$ cat src/rtl/fetch_sequencer_pkg.sv
// Shared Y86-64 encodings and fetch FSM state type used by the fetch stage and its decoder.
package fetch_sequencer_pkg;

    localparam logic [3:0] IHALT   = 4'h0;
    localparam logic [3:0] INOP    = 4'h1;
    localparam logic [3:0] IRRMOVQ = 4'h2;
    localparam logic [3:0] IIRMOVQ = 4'h3;
    localparam logic [3:0] IRMMOVQ = 4'h4;
    localparam logic [3:0] IMRMOVQ = 4'h5;
    localparam logic [3:0] IOPQ    = 4'h6;
    localparam logic [3:0] IJXX    = 4'h7;
    localparam logic [3:0] ICALL   = 4'h8;
    localparam logic [3:0] IRET    = 4'h9;
    localparam logic [3:0] IPUSHQ  = 4'hA;
    localparam logic [3:0] IPOPQ   = 4'hB;
    localparam logic [3:0] IDISP   = 4'hD;
    localparam logic [3:0] RNONE   = 4'hF;

    typedef enum logic [2:0] {
        S_IDLE,
        S_BYTE0,
        S_REGS,
        S_VALC,
        S_DONE
    } state_t;

endpackage

$ cat src/rtl/fetch_sequencer_instr_length.sv
// Combinational icode decoder: which optional instruction fields follow byte 0.
module instr_length
    import fetch_sequencer_pkg::*;
(
    input  logic [3:0] icode,
    output logic       need_regids,
    output logic       need_valc,
    output logic       valid
);

    always_comb begin
        need_regids = 1'b0;
        need_valc   = 1'b0;
        valid       = 1'b1;
        unique case (icode)
            IHALT, INOP, IRET: ;
            IRRMOVQ, IOPQ, IPUSHQ, IPOPQ, IDISP: need_regids = 1'b1;
            IIRMOVQ, IRMMOVQ, IMRMOVQ: begin
                need_regids = 1'b1;
                need_valc   = 1'b1;
            end
            IJXX, ICALL: need_valc = 1'b1;
            default: valid = 1'b0;
        endcase
    end

endmodule

$ cat src/rtl/fetch_sequencer.sv
// Byte-serial Y86-64 fetch: reads one instruction through a req/valid byte port and splits its fields.
module fetch_sequencer
    import fetch_sequencer_pkg::*;
(
    input  logic        clock,
    input  logic        reset,
    input  logic        start,
    input  logic [63:0] pc,
    output logic        imem_req,
    output logic [63:0] imem_addr,
    input  logic [7:0]  imem_rdata,
    input  logic        imem_valid,
    input  logic        imem_error,
    output logic        busy,
    output logic        done,
    output logic [3:0]  icode,
    output logic [3:0]  ifun,
    output logic [3:0]  rA,
    output logic [3:0]  rB,
    output logic [63:0] valC,
    output logic [63:0] valP,
    output logic        instr_invalid,
    output logic        mem_fault
);

    state_t      state_q, state_d;
    logic [63:0] pc_q, pc_d;
    logic [3:0]  off_q, off_d;
    logic [2:0]  k_q, k_d;
    logic [3:0]  icode_q, icode_d, ifun_q, ifun_d;
    logic [3:0]  ra_q, ra_d, rb_q, rb_d;
    logic [63:0] valc_q, valc_d, valp_q, valp_d;
    logic        invalid_q, invalid_d, fault_q, fault_d;

    logic [63:0] byte_addr;
    logic [3:0]  dec_icode;
    logic        dec_regids, dec_valc, dec_valid;
    logic        fetching;

    // In BYTE0 the decoder looks at the incoming byte; afterwards at the latched icode.
    assign dec_icode = (state_q == S_BYTE0) ? imem_rdata[7:4] : icode_q;

    instr_length u_len (
        .icode       (dec_icode),
        .need_regids (dec_regids),
        .need_valc   (dec_valc),
        .valid       (dec_valid)
    );

    assign byte_addr = pc_q + {60'd0, off_q};
    assign fetching  = (state_q == S_BYTE0) || (state_q == S_REGS) || (state_q == S_VALC);

    always_comb begin
        state_d   = state_q;
        pc_d      = pc_q;
        off_d     = off_q;
        k_d       = k_q;
        icode_d   = icode_q;
        ifun_d    = ifun_q;
        ra_d      = ra_q;
        rb_d      = rb_q;
        valc_d    = valc_q;
        valp_d    = valp_q;
        invalid_d = invalid_q;
        fault_d   = fault_q;
        unique case (state_q)
            S_IDLE: begin
                if (start) begin
                    pc_d      = pc;
                    off_d     = 4'd0;
                    k_d       = 3'd0;
                    ra_d      = RNONE;
                    rb_d      = RNONE;
                    valc_d    = 64'd0;
                    invalid_d = 1'b0;
                    fault_d   = 1'b0;
                    state_d   = S_BYTE0;
                end
            end
            S_BYTE0, S_REGS, S_VALC: begin
                if (imem_valid && imem_error) begin
                    // Faulting byte is dropped, so valP covers only bytes already accepted.
                    fault_d = 1'b1;
                    valp_d  = byte_addr;
                    state_d = S_DONE;
                end else if (imem_valid) begin
                    off_d  = off_q + 4'd1;
                    valp_d = byte_addr + 64'd1;
                    if (state_q == S_BYTE0) begin
                        icode_d = imem_rdata[7:4];
                        ifun_d  = imem_rdata[3:0];
                        if (!dec_valid) begin
                            invalid_d = 1'b1;
                            state_d   = S_DONE;
                        end else if (dec_regids) begin
                            state_d = S_REGS;
                        end else if (dec_valc) begin
                            state_d = S_VALC;
                        end else begin
                            state_d = S_DONE;
                        end
                    end else if (state_q == S_REGS) begin
                        ra_d    = imem_rdata[7:4];
                        rb_d    = imem_rdata[3:0];
                        state_d = dec_valc ? S_VALC : S_DONE;
                    end else begin
                        valc_d[{k_q, 3'b000} +: 8] = imem_rdata;
                        k_d = k_q + 3'd1;
                        if (k_q == 3'd7) begin
                            state_d = S_DONE;
                        end
                    end
                end
            end
            S_DONE:  state_d = S_IDLE;
            default: state_d = S_IDLE;
        endcase
    end

    always_ff @(posedge clock or negedge reset) begin
        if (!reset) begin
            state_q   <= S_IDLE;
            pc_q      <= 64'd0;
            off_q     <= 4'd0;
            k_q       <= 3'd0;
            icode_q   <= INOP;
            ifun_q    <= 4'd0;
            ra_q      <= RNONE;
            rb_q      <= RNONE;
            valc_q    <= 64'd0;
            valp_q    <= 64'd0;
            invalid_q <= 1'b0;
            fault_q   <= 1'b0;
        end else begin
            state_q   <= state_d;
            pc_q      <= pc_d;
            off_q     <= off_d;
            k_q       <= k_d;
            icode_q   <= icode_d;
            ifun_q    <= ifun_d;
            ra_q      <= ra_d;
            rb_q      <= rb_d;
            valc_q    <= valc_d;
            valp_q    <= valp_d;
            invalid_q <= invalid_d;
            fault_q   <= fault_d;
        end
    end

    assign imem_req      = fetching;
    assign imem_addr     = byte_addr;
    assign busy          = (state_q != S_IDLE);
    assign done          = (state_q == S_DONE);
    assign icode         = icode_q;
    assign ifun          = ifun_q;
    assign rA            = ra_q;
    assign rB            = rb_q;
    assign valC          = valc_q;
    assign valP          = valp_q;
    assign instr_invalid = invalid_q;
    assign mem_fault     = fault_q;

endmodule
$ cat config.mk
export PLATFORM = ihp-sg13g2
export DESIGN_NAME = fetch_sequencer
export DESIGN_NICKNAME = d
export VERILOG_FILES = /design/src/rtl/fetch_sequencer_pkg.sv /design/src/rtl/fetch_sequencer_instr_length.sv /design/src/rtl/fetch_sequencer.sv
export SDC_FILE = /design/constraint.sdc
export NUM_CORES = 1
export LEC_CHECK = 0
export ABC_AREA = 1
export BUFFER_PORTS_ARGS = -buffer_cell sg13g2_buf_1
export CORE_MARGIN = 25
export CORE_UTILIZATION = 59
export CTS_BUF_LIST = sg13g2_buf_8 sg13g2_buf_16
export CTS_CLUSTER_DIAMETER = 100
export CTS_CLUSTER_SIZE = 6
export DETAILED_ROUTE_END_ITERATION = 10
export MAX_ROUTING_LAYER = Metal4
export PLACE_DENSITY = 0.87
export SLEW_MARGIN = 10
export SYNTH_ARGS = -nofsm -noshare
export SYNTH_HDL_FRONTEND = slang
export SYNTH_SLANG_ARGS = --single-unit
$ cat constraint.sdc
create_clock -name clock -period 6.9 [get_ports clock]
set_input_delay 1.38 -clock clock [delete_from_list [all_inputs] [get_ports clock]]
set_output_delay 1.38 -clock clock [all_outputs]
set_load 0.03 [all_outputs]
==> results.cfg, run 1 <==
[synth]
synth_ff_type = dfrbpq_1
synth_warnings = 1
syn_inst = 1434
synth_most_common_cell = dfrbpq_1
syn_nets = 1511
ys_types = 34
synth_top_area_share_pct = 50.8
synth-seq-cells = 220
yosys-top-cells-area = dfrbpq_1 51%, nand2_1 7.4%, o21ai_1 6.4%
netlist.top_cell.by_area = dfrbpq_1
syn_area_sq_um = 21200
synth_commonest_cells = 220 x dfrbpq_1, 216 x nand2_1, 201 x inv_1
avgSynthCellArea_sq_um = 14.8
seq_area_frac_synth_pct = 50.8

[routing]
wirelength_mm = 51.1
via_per_inst = 6.08
drt-pass1-iter-count = 4
drt_iter0_drc = 805
vias = 10949
ant_nets = 0
metal4RoutedLength_mm = 2.16
drc = 0
wl_metal2_mm = 25.0
wl_metal3_mm = 23.9
wl_per_cell_microns = 28.3

[worst_setup_path]
r2r_cells = 22
slowest_delay_ps = 380
cpMostUsedCell = nor3_2
path_class = flip-flop to output pin
cp_data_required_time_ps = 5520
crit_slowest_cell = nand4_1
startpoint_type = flip-flop
endpoint_kind = output pin
cp_max_fo = 8
crit_chain = xnor2_1 -> nor2b_2 -> nand2_2 -> nand3_1 -> nand4_1 -> nor3_2 -> nand4_1 -> nor3_2 -> nand4_1 -> nor3_2 -> nand3_1 -> nor3_2 -> nand3_1 -> nor3_2 -> nand3_1 -> nor2_2 -> nand2_1 -> nand2_1 -> nand2_1 -> buf_1
cp.arrival_ps = 4020

[placed_design]
dp_hpwl_mm = 41.7
dp_slack_ps = 1860
port_buffers = 289
routabilityCongestion = 0.765

[cells_and_area]
diodes = 0
drive_above_1_share_pct = 6.10
fin_util_pct = 72.7
nets = 1877
syn2layout_area_growth_pct = 20.1

[global_route]
grt_overflow = 0
grt_pass1_vias = 10882
grtUsageTotal_pct = 16.1
grt_max_degree = 9
antenna_found_initial = 0
grt_pass1_wl_mm = 78.1

[cts]
cts_hold_buf = 0
clkSinkCount = 220
cts_tree = built
htree_levels = 3
cts_max_path_buffers = 3
numCtsBuffers = 46
clock_latency_ps = 300
cts_root_buf = buf_8
clkTransAtPathRegs_ps = 20
cts_setup_buffers = 0
cts-resized-gates = 0

[timing]
drv_fanout = 0
rsz0062_at_grt = false
hold_viol = 0
fin_crit_sh_pct = 78.3
worst_pin_slew_ps = 451
tns_ps = 0
setup_ws_ps = 1500
fmax_mhz = 185
drv_slew = 0
fin_skew_ps = 8.09
setup_viol = 0
slew_headroom_pct = 82.0
fin_crit_ps = 5400

[power]
power.density_nw_per_um2 = 250
vdd_drop_max_mv = 3.32
p_total_w = 0.00637
power_leakage_nw = 760

[flow_run]
cap_violations = 0

[floorplan]
dieArea_sq_um = 57400
core.rowCount = 49
core_area_sq_um = 35000
start_util_pct = 60.5
ios = 290
dieHeight_microns = 240
tapCellCount = 0
die_w_microns = 240

[min_path]
min_path_cells = 2
hp-class = flip-flop to flip-flop

[run_status]
status = finished clean
[sequential cells by signal, summed over array words and instances, names as in the netlist]
name	flops
icode	4
ifun	4
instr_invalid	1
k_q	3
mem_fault	1
off_q	4
pc_q	64
rA	4
rB	4
state_q	3
valC	64
valP	64
[routing by layer]
layer   vias up  GRT usage, %  share of wire, %
Metal4        0         0.308               4.2
Metal1     5550             -                 -
Metal3      359          19.1                47
Metal2     5040          28.0                49
Metal5        -             -                 0
[critical path, delay by kind of cell (launching register included)]
kind,cells,cell delay (ps)
buf+inv,1,150
flops,1,210
xor+xnor,1,170
simple gates,18,3200
[layout make-up]
cell class / count / area (sq um)
clock inverters: 1 / 7.26
inverters: 212 / 1180
clock buffers: 49 / 2030
multi-input cells: 933 / 8670
fillers: 1579 / 9570
repair buffers: 387 / 2810
flip-flops and latches: 220 / 10800
[where the power goes]
part	internal (W)	total, W	switching (W)
Combinational	0.000636	0.00225	0.00161
Clock	0.000934	0.00135	0.000413
Sequential	0.00253	0.00278	0.000250
Total	0.00410	0.00637	0.00227
[placed cells by master, fill, tap and decap left out, drive strengths merged]
cell / netlist / final
nand2b: 15 / 15
nand4: 38 / 38
a21o: 15 / 15
a22oi: 2 / 2
and3: 1 / 1
xnor2: 60 / 60
inv: 212 / 213
nand3b: 6 / 6
and2: 7 / 7
nand3: 83 / 83
nor2: 151 / 151
a21oi: 83 / 83
o21ai: 150 / 150
or2: 1 / 1
nor3: 37 / 37
nor4: 18 / 18
buf: 69 / 436
nand2: 231 / 231
mux2: 11 / 11
dfrbpq: 220 / 220
nor2b: 13 / 13
xor2: 11 / 11
[per-stage QoR]
| step | hold WS [ps] | cells | instance area [sq um] |
|---|---|---|---|
| 2_1_floorplan | 283 | 1434 | 21200 |
| 3_5_place_dp | 281 | 1752 | 23400 |
| 5_1_grt | 298 | 1802 | 25500 |
| 3_3_place_gp | 276 | 1752 | 23400 |
| 4_1_cts | 289 | 1802 | 25500 |
| 6_report | 285 | 1802 | 25500 |
[logic make-up after synthesis]
group | share of synthesized area, %
compound gates | 11.0
flops | 50.8
xor+xnor | 4.86
buf+inv | 8.29
simple gates | 24.0
mux | 0.941
[final timing paths]
path | start | endpoint | slack (ps)
max | off_q[1]$_DFFE_PN0P_ | imem_addr[63] | 1500
min | ifun[3]$_DFFE_PN0P_ | ifun[3]$_DFFE_PN0P_ | 290
max reg2reg | off_q[1]$_DFFE_PN0P_ | valP[63]$_DFFE_PN0P_ | 2840
min reg2reg | ifun[3]$_DFFE_PN0P_ | ifun[3]$_DFFE_PN0P_ | 290
max in group asynchronous | reset | pc_q[30]$_DFFE_PN0P_ | 4010
min in group asynchronous | reset | valC[9]$_DFFE_PN0P_ | 1410
Power figures use the tool's default switching activity.
==> run 2, diff against run 1 <==
CORE_UTILIZATION = 55   (was 59)
PLACE_DENSITY = 0.82   (was 0.87)
clock period = 5.25 ns   (was 6.9 ns; I/O delays follow)
==> results.cfg, run 2 (synthesized netlist as in run 1, its figures left out) <==
[cts]
cts_max_path_buffers = 3
htree_levels = 3
cts_root_buf = buf_8
clkTransAtPathRegs_ps = 20
cts_tree = built
numCtsBuffers = 46
clock_latency_ps = 300
clkSinkCount = 220

[timing]
fin_crit_ps = 4850
drv_slew = 0
hold_viol = 0
rsz0062_at_grt = false
fin_crit_sh_pct = 92.3
fmax_mhz = 206
slew_headroom_pct = 82.2
worst_pin_slew_ps = 447
fin_worst_hold_slack_ps = 285
fin_skew_ps = 7.21
setup_viol = 0
drv_fanout = 0
tns_ps = 0

[cells_and_area]
final_common_cell = buf_1
syn2layout_area_growth_pct = 20.5
nets = 1887
drive_above_1_share_pct = 6.13
diodes = 0
nFillCells = 1808
multi_input_area_sq_um = 8670
regArea_sq_um = 10800
mostFrequentLayoutCells = 396 x buf_1, 220 x dfrbpq_1, 216 x nand2_1

[routing]
drt_iter0_drc = 789
wl_metal2_mm = 24.7
via_per_inst = 5.99
drt-pass1-iter-count = 5
wl_per_cell_microns = 28.0
drc = 0
wirelength_mm = 50.7
vias = 10854
wl_metal3_mm = 24.4
metal4RoutedLength_mm = 1.62
ant_nets = 0

[global_route]
grt_max_degree = 9
grtUsageTotal_pct = 14.9
grt_pass1_vias = 10698
antenna_found_initial = 0
grt_pass1_wl_mm = 76.2
grt_overflow = 0

[floorplan]
tapCellCount = 0
die_w_microns = 246
ios = 290
start_util_pct = 56.2
core.rowCount = 51
core_area_sq_um = 37800
dieArea_sq_um = 60700
dieHeight_microns = 246

[worst_setup_path]
path_class = flip-flop to output pin
cp-startpoint = off_q[1]$_DFFE_PN0P_
r2r_cells = 23
reg2reg_slack_ps = 1380
endpoint_kind = output pin
r2r-end = valP[63]$_DFFE_PN0P_
startpoint_type = flip-flop
cp.arrival_ps = 3800
reg2reg_from = off_q[1]$_DFFE_PN0P_
cp_max_fo = 8
cp_data_required_time_ps = 4200

[power]
power.density_nw_per_um2 = 327
vdd_drop_max_mv = 6.88
power_leakage_nw = 925

[min_path]
min_path_cells = 2
min-delay-start = valP[43]$_DFFE_PN0P_
hp-class = flip-flop to flip-flop
min_to = valP[43]$_DFFE_PN0P_

[flow_run]
cap_violations = 0

[run_status]
status = finished clean

[placed_design]
dp_hpwl_mm = 41.5
routabilityCongestion = 0.755
port_buffers = 289
run 2: stage by stage:
step / util, % / cells / instance area (sq um) / total power, W / setup WS [ps]
3_5_place_dp: 62.1 / 1754 / 23400 / 0.00658 / 531
4_1_cts: 67.5 / 1804 / 25500 / 0.00836 / 189
5_1_grt: 67.7 / 1812 / 25500 / 0.00877 / 30.6
3_3_place_gp: 62.1 / 1754 / 23400 / 0.00650 / 723
2_1_floorplan: - / 1434 / 21200 / 0.00562 / 1430
6_report: 67.7 / 1812 / 25500 / 0.00835 / 404
run 2: metal layers:
| metal | GRT usage, % | share of wire, % | vias to the layer above |
|---|---|---|---|
| Metal5 | - | 0 | - |
| Metal1 | - | - | 5570 |
| Metal2 | 25.6 | 49 | 4964 |
| Metal3 | 18.2 | 48 | 320 |
| Metal4 | 0 | 3.2 | 0 |
run 2: report_power, final:
part	internal, W	switching, W	total [W]
Sequential	0.00332	0.000311	0.00363
Clock	0.00123	0.000547	0.00177
Combinational	0.000838	0.00210	0.00294
run 2: cell type report:
cell class	count	share of cell area [%]
sequential	220	42.2
multi-input combinational	933	33.9
timing repair buffer	397	11.3
clock buffer	49	7.93
inverter	212	4.61
clock inverter	1	0.0284
run 2: how the worst max path moves through the flow:
| stage | to | cells past startpoint |
|---|---|---|
| 2_1_floorplan | imem_addr[61] | 20 |
| 3_3_place_gp | imem_addr[63] | 20 |
| 3_5_place_dp | imem_addr[61] | 19 |
| 4_1_cts | imem_addr[63] | 20 |
| 5_1_grt | imem_addr[63] | 21 |
| 6_report | imem_addr[63] | 21 |
run 2: critical path, cell delays in order (launching register included):
cell and delay (ps):
dfrbpq_1 210, xnor2_1 170, nor2b_2 90, nand2_2 60
nand3_1 120, nand4_1 250, nor3_2 240, nand4_1 160
buf_4 120, nor3_2 160, nand4_1 260, nor3_2 210
nand3_1 280, nor3_2 190, nand3_1 180, nor3_2 180
nand3_1 180, nor2_2 110, nand2_1 60, nand2_1 40
nand2_1 80, buf_1 150
run 2: timing repair:
| action | 4_1_cts | 5_1_grt |
|---|---|---|
| setup buffers | 0 | 8 |
| hold buffers | 0 | 0 |
| gates resized for setup | 0 | 0 |
| endpoints found under the setup margin | 0 | 9 |
